`src/rtl/led_slot_arbiter.sv`:
```
// rtl/led_slot_arbiter.sv - round-robin time-slot arbiter driving a shared LED one-hot decoder
module led_slot_arbiter #(
  parameter int NUM_REQ     = 4,
  parameter int HOLD_CYCLES = 8,
  parameter int GAP_CYCLES  = 1
) (
  input  logic                   clk,
  input  logic                   rst,
  input  logic [NUM_REQ-1:0]     req,
  input  logic [3*NUM_REQ-1:0]   req_idx,
  output logic [NUM_REQ-1:0]     grant,
  output logic [NUM_REQ-1:0]     done,
  output logic [2:0]             switch,
  output logic [2:0]             enable,
  output logic                   busy
);

  localparam int IW = $clog2(NUM_REQ);
  localparam int HW = $clog2(HOLD_CYCLES + 1);
  // A zero-length gap would give a zero-width counter; keep one bit so the
  // register always exists (it is simply never loaded in that case).
  localparam int GW = (GAP_CYCLES > 0) ? $clog2(GAP_CYCLES + 1) : 1;

  typedef enum logic [1:0] {
    IDLE = 2'd0,
    HOLD = 2'd1,
    GAP  = 2'd2
  } state_t;

  state_t          state;
  logic [IW-1:0]   ptr;
  logic [IW-1:0]   owner;
  logic [HW-1:0]   cnt;
  logic [GW-1:0]   gcnt;

  logic [IW-1:0]       win;
  logic [NUM_REQ-1:0]  win_oh;
  logic                found;
  logic [IW-1:0]       next_ptr;

  // Round-robin pick: first active request starting at ptr, wrapping around.
  always_comb begin
    int            j;
    logic [IW-1:0] jj;
    win    = '0;
    win_oh = '0;
    found  = 1'b0;
    j      = 0;
    jj     = '0;
    for (int k = 0; k < NUM_REQ; k++) begin
      j = int'(ptr) + k;
      if (j >= NUM_REQ) j = j - NUM_REQ;
      jj = IW'(j);
      if (!found && req[jj]) begin
        found      = 1'b1;
        win        = jj;
        win_oh[jj] = 1'b1;
      end
    end
  end

  // Next pointer position: one past the requester that just finished.
  always_comb begin
    next_ptr = (owner == IW'(NUM_REQ - 1)) ? '0 : owner + 1'b1;
  end

  // Slot sequencer: arbitrate in IDLE, hold the decoder, then blank it.
  always_ff @(posedge clk) begin
    if (!rst) begin
      state  <= IDLE;
      grant  <= '0;
      done   <= '0;
      switch <= 3'd0;
      enable <= 3'd0;
      busy   <= 1'b0;
      ptr    <= '0;
      owner  <= '0;
      cnt    <= '0;
      gcnt   <= '0;
    end else begin
      done <= '0;
      case (state)
        IDLE: begin
          if (found) begin
            grant  <= win_oh;
            owner  <= win;
            switch <= req_idx[3*win +: 3];
            enable <= 3'd4;
            busy   <= 1'b1;
            cnt    <= HW'(HOLD_CYCLES - 1);
            state  <= HOLD;
          end
        end
        HOLD: begin
          if (cnt == '0) begin
            done   <= grant;
            grant  <= '0;
            enable <= 3'd0;
            ptr    <= next_ptr;
            if (GAP_CYCLES > 0) begin
              gcnt  <= GW'(GAP_CYCLES - 1);
              state <= GAP;
            end else begin
              busy  <= 1'b0;
              state <= IDLE;
            end
          end else begin
            cnt <= cnt - 1'b1;
          end
        end
        GAP: begin
          if (gcnt == '0) begin
            busy  <= 1'b0;
            state <= IDLE;
          end else begin
            gcnt <= gcnt - 1'b1;
          end
        end
        default: begin
          state  <= IDLE;
          grant  <= '0;
          enable <= 3'd0;
          busy   <= 1'b0;
        end
      endcase
    end
  end

endmodule
```
`config.mk`:
```
export PLATFORM = ihp-sg13g2
export DESIGN_NAME = led_slot_arbiter
export DESIGN_NICKNAME = d
export VERILOG_FILES = /design/src/rtl/led_slot_arbiter.sv
export SDC_FILE = /design/constraint.sdc
export NUM_CORES = 1
export LEC_CHECK = 0
export ABC_AREA = 0
export BUFFER_PORTS_ARGS = -buffer_cell sg13g2_buf_2
export CAP_MARGIN = 20
export CORE_UTILIZATION = 57
export CTS_BUF_LIST = sg13g2_buf_4 sg13g2_buf_8
export DETAILED_ROUTE_END_ITERATION = 12
export PLACE_DENSITY = 0.8
export SYNTH_ARGS = -nofsm -noshare
export SYNTH_HDL_FRONTEND = slang
export SYNTH_SLANG_ARGS = --single-unit
```
`constraint.sdc`:
```
create_clock -name clk -period 1.3 [get_ports clk]
set_input_delay 0.13 -clock clk [delete_from_list [all_inputs] [get_ports clk]]
set_output_delay 0.13 -clock clk [all_outputs]
set_load 0.01 [all_outputs]
```
* Word-level counts from Yosys, hierarchy flattened
Index checks and enable logic that the tools add are counted.
** Operators by class
- Bitwise logic cells :: 5
- Eq/ne operators :: 7
- Shifts and indexed selects :: 1
- Order comparisons :: 12
- Mux-type cells :: 52
- Multiply operators :: 1
- $add $sub $neg :: 10
- Div/mod/pow operators :: 0
- Reduce and logical (&&, ||, !) cells :: 22
** Operators with widths (number)
- $mux 4 :: 8
- $mux 2 :: 12
- $mux 1 :: 16
- $reduce_and 3->1 :: 5
- $lt 2x3->1 const B :: 4
- $or 4x4->4 :: 3
- $pmux 4 s3 :: 1
- $shiftx 12x5->3 :: 1
- $ge 3x3->1 const B :: 3
- $pmux 3 s3 :: 1
- $bmux 1 s2 :: 4
- $demux 1 s2 :: 4
- $ge 2x1->1 const B :: 4
- $ne 2x2->1 const B :: 4
- $pmux 4 s2 :: 1
- $sub 2x1->2 const B :: 4
- $logic_and 1x1->1 :: 7
- $add 2x2->3 const B :: 2
- $mux 3 :: 2
- $pmux 2 s3 :: 1
- $reduce_and 2->1 :: 3
- $eq 2x2->1 const B :: 2
- $logic_not 4->1 :: 1
- $mul 2x2->4 const A :: 1
- other kinds (12) :: 16
** Storage, ports and cells
- RAM bits :: 0
- Latch bits :: 0
- Logic and storage cells :: 120
- Bits in registers :: 26
- Output and inout port bits :: 15
- ROM bits :: 0
- Memories :: 0

* Depth between registers and ports, before layout
Gate-level depths: netlist of the first run.
- Word-level depth :: 16
- Mapped depth :: 7

* Least setup slack after synthesis of the first run
OpenSTA, ideal clock, no wires.
- Path kind :: register to register
- Start point :: reg ptr[1]
- End point :: reg switch[0]
- Cell stages (with the launch flop) :: 7
- Path buffers :: 1
- Setup slack :: 342 ps
- Arrival time :: 838 ps
- Setup time :: 120 ps
- Path through :: dfrbpq_1 > mux2_2 > and2_1 > buf_2 > nor4_1 > o21ai_1 > nand3_1
** Between the ends
- Cells in the longest elaborated chain, start to end :: 16
- Elaborated cells on any way between the ends :: 40
** Ends and longest elaborated chain
- start, declared :: line 31 : logic [IW-1:0] ptr;
- start signal, assigned :: line 99 : ptr <= next_ptr;
- parallel branches: the longest is 16 deep, another holds $add 2x1->3
- end signal, assigned :: line 87 : switch <= req_idx[3*win +: 3];
- end, declared :: line 13 : output logic [2:0] switch,
Several ways; the timed one is not identified. The select of a mux whose other input is x is not followed.
A chain may end at the register's enable or synchronous reset.

* Worst setup path in the final report of the first run
- Start point :: reg ptr[1]
- End point :: reg switch[2]
The elaborated chain is that of the path after synthesis.

==> flow_summary.toml, run 1 <==
[timing]
slew_headroom_pct = 86.8
fin_skew_ns = 0.00467
setup_tns_ns = 0
finalSetupViolCount = 0
fmax_ghz = 0.878
fin_crit_sh_pct = 87.6
worst_pin_slew_ns = 0.332
grt_setup_unrepaired = "false"
hold_violations = 0
drv_slew = 0
drv_fanout = 0
whs_ns = 0.142
period_needed_ns = 1.14

[worst_setup_path]
rrSetupSlack_ns = 0.16
crit_path_end_kind = "flip-flop"
r2r-start = "ptr[1]$_SDFFE_PN0P_"
path_class = "flip-flop to flip-flop"
crit_required_ns = 1.37
crit_fanout = 8
cp-startpoint = "ptr[1]$_SDFFE_PN0P_"
critPathArrivalTime_ns = 1.21
r2r_cells = 5
crit_path_start_kind = "flip-flop"

[yosys]
ys_seq_area_share_pct = 41.3
syn_area_um2 = 2730
synthSimpleGateAreaFrac_pct = 33.5
synth_compound_area_share_pct = 15.2
synth_xor_area_share_pct = 0.533
synth_cell_types = 32
synthMuxAreaShare_pct = 0.732
ys_ff_latch = 23
ys_warn_count = 1
syn_avg_cell_area_um2 = 14.0
synth_cells = 194
synth_comb_area_leader = "simple AND/OR/NAND/NOR gates"

[clock_tree]
clock_latency_ns = 0.18
clk_pin_slew_ns = 0.04
cts-root-buf = "buf_4"
cts_inserted_buffers = 5
ctsHoldBuffers = 0
cts_buffer_depth = 2
cts_tree = "done"
htreeDepth = 2
cts_sinks = 23
post-cts-setup-buffers = 0
cts.repair.resized = 0

[power_and_ir_drop]
clkPwrFrac_pct = 17.5
internal-power_uw = 1300
seqPwrFrac_pct = 65.1
swShare_pct = 20.6
peakVddDrop_v = 0.00568
p_comb_share_pct = 17.4
pwr_density_cell_nw_per_um2 = 516
power_switching_uw = 337
power_leakage_uw = 0.0943

[routing]
viasPerCell = 5.95
drc_errors = 0
ant_nets = 0
vias = 1487
drt_wl_total_um = 5170
routedWlPerCell_um = 20.7
drt_iter0_drc = 122
dr.pass1.iters = 4

[layout]
layout_commonest_cell = "buf_2"
syn_to_final_growth_pct = 16.1
nNetsFinal = 269
fillCellCount = 213
multi_input_area_um2 = 1360
seqCellArea_um2 = 1130
drive_above_1_share_pct = 17.2
layout_common_cells = "30 x buf_2, 26 x nand3_1, 23 x dfrbpq_1, 23 x tiehi"
antenna_cells = 0

[grt]
grt_antenna_before_repair = 0
grtUsageTotal_pct = 6.79
grt_max_degree = 9
grt_pass1_vias = 1399
overflow = 0
grt_pass1_wl_um = 8270

[worst_hold_path]
hold_class = "input port to flip-flop"
holdPathStages = 2
min_from = "rst"

[place]
portBuffers = 30
hpwlAfterDp_um = 4370
place.gp.congestion = 0.507

[die]
die_h_um = 104
rows = 17
core_area_um2 = 4410
taps = 0
start_util_pct = 61.8
die_x_um = 104
dieArea_um2 = 10800
pin_count = 33

[flow_run]
maxCapViolCount = 0

[status]
status = "finished, final reports clean"
-- flip-flops by register name (all words and copies together), names as in the netlist --
signal,count
grant,4
ptr,2
switch,3
owner,2
state,2
enable,1
done,4
busy,1
cnt,4
-- metrics by stage --
step | instances | util [%] | area (um^2) | power [uW] | setup slack (ns)
finish | 250 | 71.7 | 3160 | 1630 | 0.161
global route | 250 | 71.7 | 3160 | 1710 | 0.0945
CTS | 250 | 71.7 | 3160 | 1640 | 0.177
detailed placement | 244 | 70.0 | 3090 | 1360 | 0.171
global placement | 244 | 70.0 | 3090 | 1340 | 0.189
floorplan | 217 | - | 2890 | 1280 | 0.342
-- synth_stat cells --
master | count | area (um^2)
a21oi_1 | 18 | 163
tiehi | 1 | 7.26
dfrbpq_1 | 23 | 1130
nor3_1 | 5 | 45.4
a221oi_1 | 2 | 29.0
or2_2 | 1 | 10.9
nor2b_1 | 13 | 118
inv_2 | 1 | 7.26
nor2_1 | 17 | 123
nand4_1 | 1 | 10.9
or3_1 | 1 | 12.7
or4_2 | 1 | 16.3
buf_1 | 6 | 43.5
mux2_2 | 1 | 20.0
and3_1 | 2 | 25.4
xnor2_1 | 1 | 14.5
nand3_1 | 26 | 236
nor2b_2 | 1 | 12.7
buf_2 | 4 | 36.3
buf_8 | 3 | 70.8
nand2b_1 | 3 | 27.2
o21ai_1 | 18 | 163
nand2_1 | 6 | 43.5
tielo | 1 | 7.26
or2_1 | 1 | 9.07
nor4_2 | 2 | 43.5
inv_1 | 12 | 65.3
a22oi_1 | 3 | 32.5
and2_1 | 10 | 90.7
a21o_1 | 2 | 25.4
nor4_1 | 7 | 76.2
and2_2 | 1 | 10.9
-- per-layer routing --
| layer | routed length [um] | GRT usage (%) | part of all wire, % |
|---|---|---|---|
| Metal2 | 2880 | 19.3 | 56 |
| Metal3 | 2000 | 9.19 | 39 |
| Metal4 | 294 | 0 | 5.7 |
| Metal5 | 0 | 0 | 0 |
-- critical path, stage by stage, from the launching register on --
cell and delay (ns):
dfrbpq_1 0.27, mux2_2 0.25, and2_1 0.16, nor4_1 0.20
o21ai_1 0.10, nand3_1 0.05
-- path summary, 6_finish.rpt --
check,to
setup / recovery,switch[2]$_SDFFE_PN0P_
hold / removal,cnt[0]$_SDFFE_PN0P_
setup reg to reg,switch[2]$_SDFFE_PN0P_
hold reg to reg,done[1]$_SDFF_PN0_
-- final cells by class --
type | instances | share of cell area (%)
tie cells | 25 | 5.73
repair buffers | 40 | 10.9
multi-input cells | 143 | 43.0
clock inverters | 1 | 0.172
flip-flops and latches | 23 | 35.6
inverters | 13 | 2.29
clock buffers | 5 | 2.29
-- power groups by stage --
stage / clock, uW / combinational [uW] / sequential, uW
after floorplan: 0 / 208 / 1070
after global placement: 0 / 269 / 1070
after detailed placement: 0 / 281 / 1080
after CTS: 294 / 282 / 1060
after global routing: 328 / 319 / 1070
final: 286 / 284 / 1060
-- cells by family (layout without fill, tap and decap cells) --
logic type / Yosys count / in the layout
AOI/OAI and AO/OA: 43 / 43
buffers and inverters: 26 / 59
and+or+nand+nor: 98 / 98
other: 2 / 25
muxes: 1 / 1
xor gates and xnor gates: 1 / 1
DFF: 23 / 23
Note: power is estimated with default switching activity, not from simulation.
==> inputs of run 2 (changes only) <==
--- a/config.mk
+++ b/config.mk
@@ -8,10 +8,11 @@
 export ABC_AREA = 0
 export BUFFER_PORTS_ARGS = -buffer_cell sg13g2_buf_2
 export CAP_MARGIN = 20
-export CORE_UTILIZATION = 57
-export CTS_BUF_LIST = sg13g2_buf_4 sg13g2_buf_8
+export CORE_UTILIZATION = 56
+export CTS_BUF_LIST = sg13g2_buf_16
 export DETAILED_ROUTE_END_ITERATION = 12
-export PLACE_DENSITY = 0.8
+export PLACE_DENSITY = 0.79
+export REMOVE_ABC_BUFFERS = 1
 export SYNTH_ARGS = -nofsm -noshare
 export SYNTH_HDL_FRONTEND = slang
 export SYNTH_SLANG_ARGS = --single-unit
==> run 2 against run 1 <==
Worst setup slack better by 0.041 ns. Utilization down 1.2 points. Cell area up 4.9%. Total power up 30%. Clock-buffer cell count unchanged. Combinational power about the same. Die area up 1.2%. Worst hold slack better by 0.059 ns. Maximum frequency up 3.7%. First-iteration DRC count up 9.0%. Critical endpoint unchanged. Largest cell class unchanged. Highest routed layer unchanged.
==> flow_summary.toml, run 2 (synthesis results as in run 1) <==
[grt]
grt_antenna_before_repair = 0
grt_pass1_wl_um = 8680
overflow = 0
grtUsageTotal_pct = 7.15
grt_pass1_vias = 1423
grt_max_degree = 9

[layout]
layout_common_cells = "30 x buf_2, 26 x nand3_1, 23 x dfrbpq_1, 23 x tiehi"
stdcell_count = 250
syn_to_final_growth_pct = 21.8
drive_above_1_share_pct = 17.2
fillCellCount = 234
seqCellArea_um2 = 1130
largest_registers = "cnt: 4 flops, done: 4 flops, grant: 4 flops"
nNetsFinal = 269
antenna_cells = 0
layout_commonest_cell = "buf_2"
multi_input_area_um2 = 1360

[clock_tree]
clock_latency_ns = 0.13
cts_sinks = 23
ctsHoldBuffers = 0
cts-root-buf = "buf_16"
cts_inserted_buffers = 5
cts_tree = "done"
cts_buffer_depth = 2
htreeDepth = 2
cts.repair.resized = 0
clk_pin_slew_ns = 0.02
post-cts-setup-buffers = 0

[worst_setup_path]
path_cells = "mux2_2, and2_1, nor4_1, o21ai_1, nand3_1"
crit_path_end_kind = "flip-flop"
path_class = "flip-flop to flip-flop"
crit_path_start_kind = "flip-flop"
crit_fanout = 7
slowest_stage = "mux2_2"
critPathArrivalTime_ns = 1.11
crit_required_ns = 1.31
rrSetupSlack_ns = 0.20
worst_path_largest_cell_delay_ns = 0.25

[power_and_ir_drop]
power_leakage_uw = 0.105
peakVddDrop_v = 0.00170
pwr_density_cell_nw_per_um2 = 639
p_comb_share_pct = 13.5
swShare_pct = 19.0
power_switching_uw = 402
seqPwrFrac_pct = 50.5
clkPwrFrac_pct = 36.1
internal-power_uw = 1720

[place]
hpwlAfterDp_um = 4220
place.gp.congestion = 0.556
place_inst = 244
portBuffers = 30

[die]
taps = 0
die_h_um = 105
start_util_pct = 57.9
pin_count = 33
rows = 18
core_area_um2 = 4700
dieArea_um2 = 11000
die_x_um = 105

[timing]
grt_setup_unrepaired = "false"
fin_crit_sh_pct = 84.5
worst_pin_slew_ns = 0.357
fin_skew_ns = 0.000582
finalSetupViolCount = 0
fmax_ghz = 0.910
setup_tns_ns = 0
drv_fanout = 0
slew_headroom_pct = 85.8
drv_slew = 0
period_needed_ns = 1.10
hold_violations = 0

[routing]
drt_wl_total_um = 5270
viasPerCell = 5.90
drc_errors = 0
dr.pass1.iters = 4
drt_iter0_drc = 133
vias = 1474
routedWlPerCell_um = 21.1
wl_metal4_um = 260
ant_nets = 0
wl_metal3_um = 2100
wl_metal2_um = 2910
topRoutingLayerUsed = "Metal4"

[status]
status = "finished, final reports clean"

[worst_hold_path]
hold_class = "input port to flip-flop"

[flow_run]
maxCapViolCount = 0
==> run 2: worst paths after layout <==
check                        start                     end  depth (start not counted)
min                            rst     cnt[0]$_SDFFE_PN0P_                          2
max reg2reg    ptr[1]$_SDFFE_PN0P_  switch[2]$_SDFFE_PN0P_                          5
min reg2reg  grant[0]$_SDFFE_PN0P_      done[0]$_SDFF_PN0_                          1
max            ptr[1]$_SDFFE_PN0P_  switch[2]$_SDFFE_PN0P_                          5
==> run 2: power by group through the flow <==
stage / clock, uW / sequential, uW / combinational, uW
floorplan: 0 / 1080 / 172
global placement: 0 / 1070 / 271
detailed placement: 0 / 1080 / 281
CTS: 774 / 1070 / 283
global route: 807 / 1080 / 321
finish: 766 / 1070 / 286
==> run 2: area by class of cell <==
class,count,area share (%)
clock buffers,5,6.83
clock inverters,1,0.164
inverters,13,2.19
multi-input cells,143,41.0
flip-flops and latches,23,34.0
tie cells,25,5.47
repair buffers,40,10.4
==> run 2: through the flow <==
stage	hold slack, ns	total power [uW]	instance area (um^2)	utilization [%]	setup WS (ns)
2_1_floorplan	0.217	1250	2740	-	0.266
5_1_grt	0.213	2210	3320	70.6	0.102
6_report	0.202	2120	3320	70.6	0.201
3_3_place_gp	0.274	1340	3090	65.6	0.206
3_5_place_dp	0.278	1360	3090	65.6	0.144
4_1_cts	0.200	2130	3320	70.6	0.193
==> run 2: layer usage <==
layer   vias up  global-route usage, %
Metal5        -                      0
Metal2      639                   20.2
Metal3       58                   9.55
Metal1      777                      -
Metal4        0                  0.269
==> run 2: worst max-delay path: cells and delay by family, from the launching register on <==
family,cells,cell delay [ns]
AO/OA/AOI/OAI,1,0.10
flip-flops,1,0.24
AND/OR/NAND/NOR,3,0.39
multiplexers,1,0.25
==> inputs of run 3 (changes only) <==
==> constraint.sdc (replaced) <==
create_clock -name clk -period 1.12 [get_ports clk]
set_input_delay 0.112 -clock clk [delete_from_list [all_inputs] [get_ports clk]]
set_output_delay 0.112 -clock clk [all_outputs]
set_load 0.01 [all_outputs]
==> run 3 against run 2 <==
Global-route usage decreased by 0.058 points. Cell count increased by 2.0%. Largest power group unchanged. Worst hold slack lost 0.013 ns. Critical endpoint unchanged.
==> flow_summary.toml, run 3 (synthesis results as in run 1) <==
[worst_setup_path]
crit_required_ns = 1.13
slowest_stage = "mux2_2"
path_cells = "mux2_2, and2_2, nor4_1, o21ai_1, nand3_1"
crit_path_start_kind = "flip-flop"
path_class = "flip-flop to flip-flop"
crit_path_end_kind = "flip-flop"
worst_path_largest_cell_delay_ns = 0.23
critPathArrivalTime_ns = 1.04
crit_fanout = 7

[routing]
drc_errors = 0
wl_metal2_um = 2860
wl_metal4_um = 236
ant_nets = 0
vias = 1468
routedWlPerCell_um = 20.5
dr.pass1.iters = 4
viasPerCell = 5.76
drt_iter0_drc = 112
drt_wl_total_um = 5230
wl_metal3_um = 2130

[clock_tree]
cts_buffer_depth = 2
cts_sinks = 23
cts-root-buf = "buf_16"
clk_pin_slew_ns = 0.02
cts_tree = "done"
clock_latency_ns = 0.13
ctsHoldBuffers = 0
htreeDepth = 2
cts_inserted_buffers = 5

[grt]
grt_max_degree = 9
grt_pass1_vias = 1406
grtUsageTotal_pct = 7.09
grt_antenna_before_repair = 0
grt_pass1_wl_um = 8520
overflow = 0

[flow_run]
maxCapViolCount = 0

[place]
portBuffers = 30
hpwlAfterDp_um = 4230
place_inst = 249
place.gp.congestion = 0.533

[die]
taps = 0
core_area_um2 = 4700
pin_count = 33
start_util_pct = 57.9
dieArea_um2 = 11000
rows = 18
die_x_um = 105
die_h_um = 105

[layout]
syn_to_final_growth_pct = 23.6
antenna_cells = 0
layout_common_cells = "32 x buf_2, 26 x nand3_1, 23 x tiehi"
nNetsFinal = 274
largest_registers = "cnt: 4 flops, done: 4 flops, grant: 4 flops"
drive_above_1_share_pct = 18.8
fillCellCount = 226
stdcell_count = 255
layout_commonest_cell = "buf_2"

[timing]
finalSetupViolCount = 0
worst_pin_slew_ns = 0.319
grt_setup_unrepaired = "false"
slew_headroom_pct = 87.3
fin_skew_ns = 0.00235
period_needed_ns = 1.03
fmax_ghz = 0.969
setup_tns_ns = 0
hold_violations = 0
fin_crit_sh_pct = 92.1
drv_slew = 0
drv_fanout = 0

[power_and_ir_drop]
pwr_density_cell_nw_per_um2 = 732
peakVddDrop_v = 0.00663
power_leakage_uw = 0.104

[worst_hold_path]
hold_class = "input port to flip-flop"

[status]
status = "finished, final reports clean"
run 3: final timing paths:
check                              from                     end  slack (ns)  cells past startpoint
setup / recovery    ptr[1]$_SDFFE_PN0P_  switch[2]$_SDFFE_PN0P_        0.09                      5
hold / removal                      rst   state[0]$_SDFFE_PN0P_        0.19                      2
setup reg to reg    ptr[1]$_SDFFE_PN0P_  switch[2]$_SDFFE_PN0P_        0.09                      5
hold reg to reg   grant[0]$_SDFFE_PN0P_      done[0]$_SDFF_PN0_        0.28                      1
run 3: worst max-delay path: cells and delay by family (launching register included):
| kind | cells | cell delay [ns] |
|---|---|---|
| AOI/OAI and AO/OA | 1 | 0.10 |
| muxes | 1 | 0.23 |
| and+or+nand+nor | 3 | 0.38 |
| DFF | 1 | 0.20 |
run 3: area by class of cell:
cell class / instances / area, um^2 / area share (%)
inverter: 13 / 72.6 / 2.16
timing repair buffer: 45 / 385 / 11.4
tie: 25 / 181 / 5.39
clock inverter: 1 / 5.44 / 0.162
sequential: 23 / 1130 / 33.5
multi-input combinational: 143 / 1370 / 40.6
clock buffer: 5 / 227 / 6.73
run 3: report_power, final:
part	switching (uW)	internal (uW)
Combinational	189	147
Clock	235	652
Sequential	38.3	1200
run 3: stage by stage:
step | instance area (um^2) | worst slack (ns) | utilization, % | hold WS (ns) | total power, uW
after floorplan | 2740 | 0.0860 | - | 0.199 | 1450
after global placement | 3120 | 0.0889 | 66.4 | 0.272 | 1570
after detailed placement | 3120 | 0.0453 | 66.4 | 0.278 | 1580
after CTS | 3350 | 0.0307 | 71.3 | 0.184 | 2480
after global routing | 3370 | 0.0152 | 71.6 | 0.190 | 2570
final | 3370 | 0.0881 | 71.6 | 0.188 | 2460
run 3: timing repair:
action | 4_1_cts | 5_1_grt
endpoints found under the hold margin | 0 | 0
setup endpoints to repair | 0 | 4
resized for setup | 0 | 5
setup buffers | 0 | 0
run 3: layer usage:
layer / global-route usage, % / vias to the layer above / share of wire [%]
Metal5: 0 / - / 0
Metal1: - / 787 / -
Metal4: 0.628 / 0 / 4.5
Metal2: 19.7 / 642 / 55
Metal3: 9.52 / 39 / 41
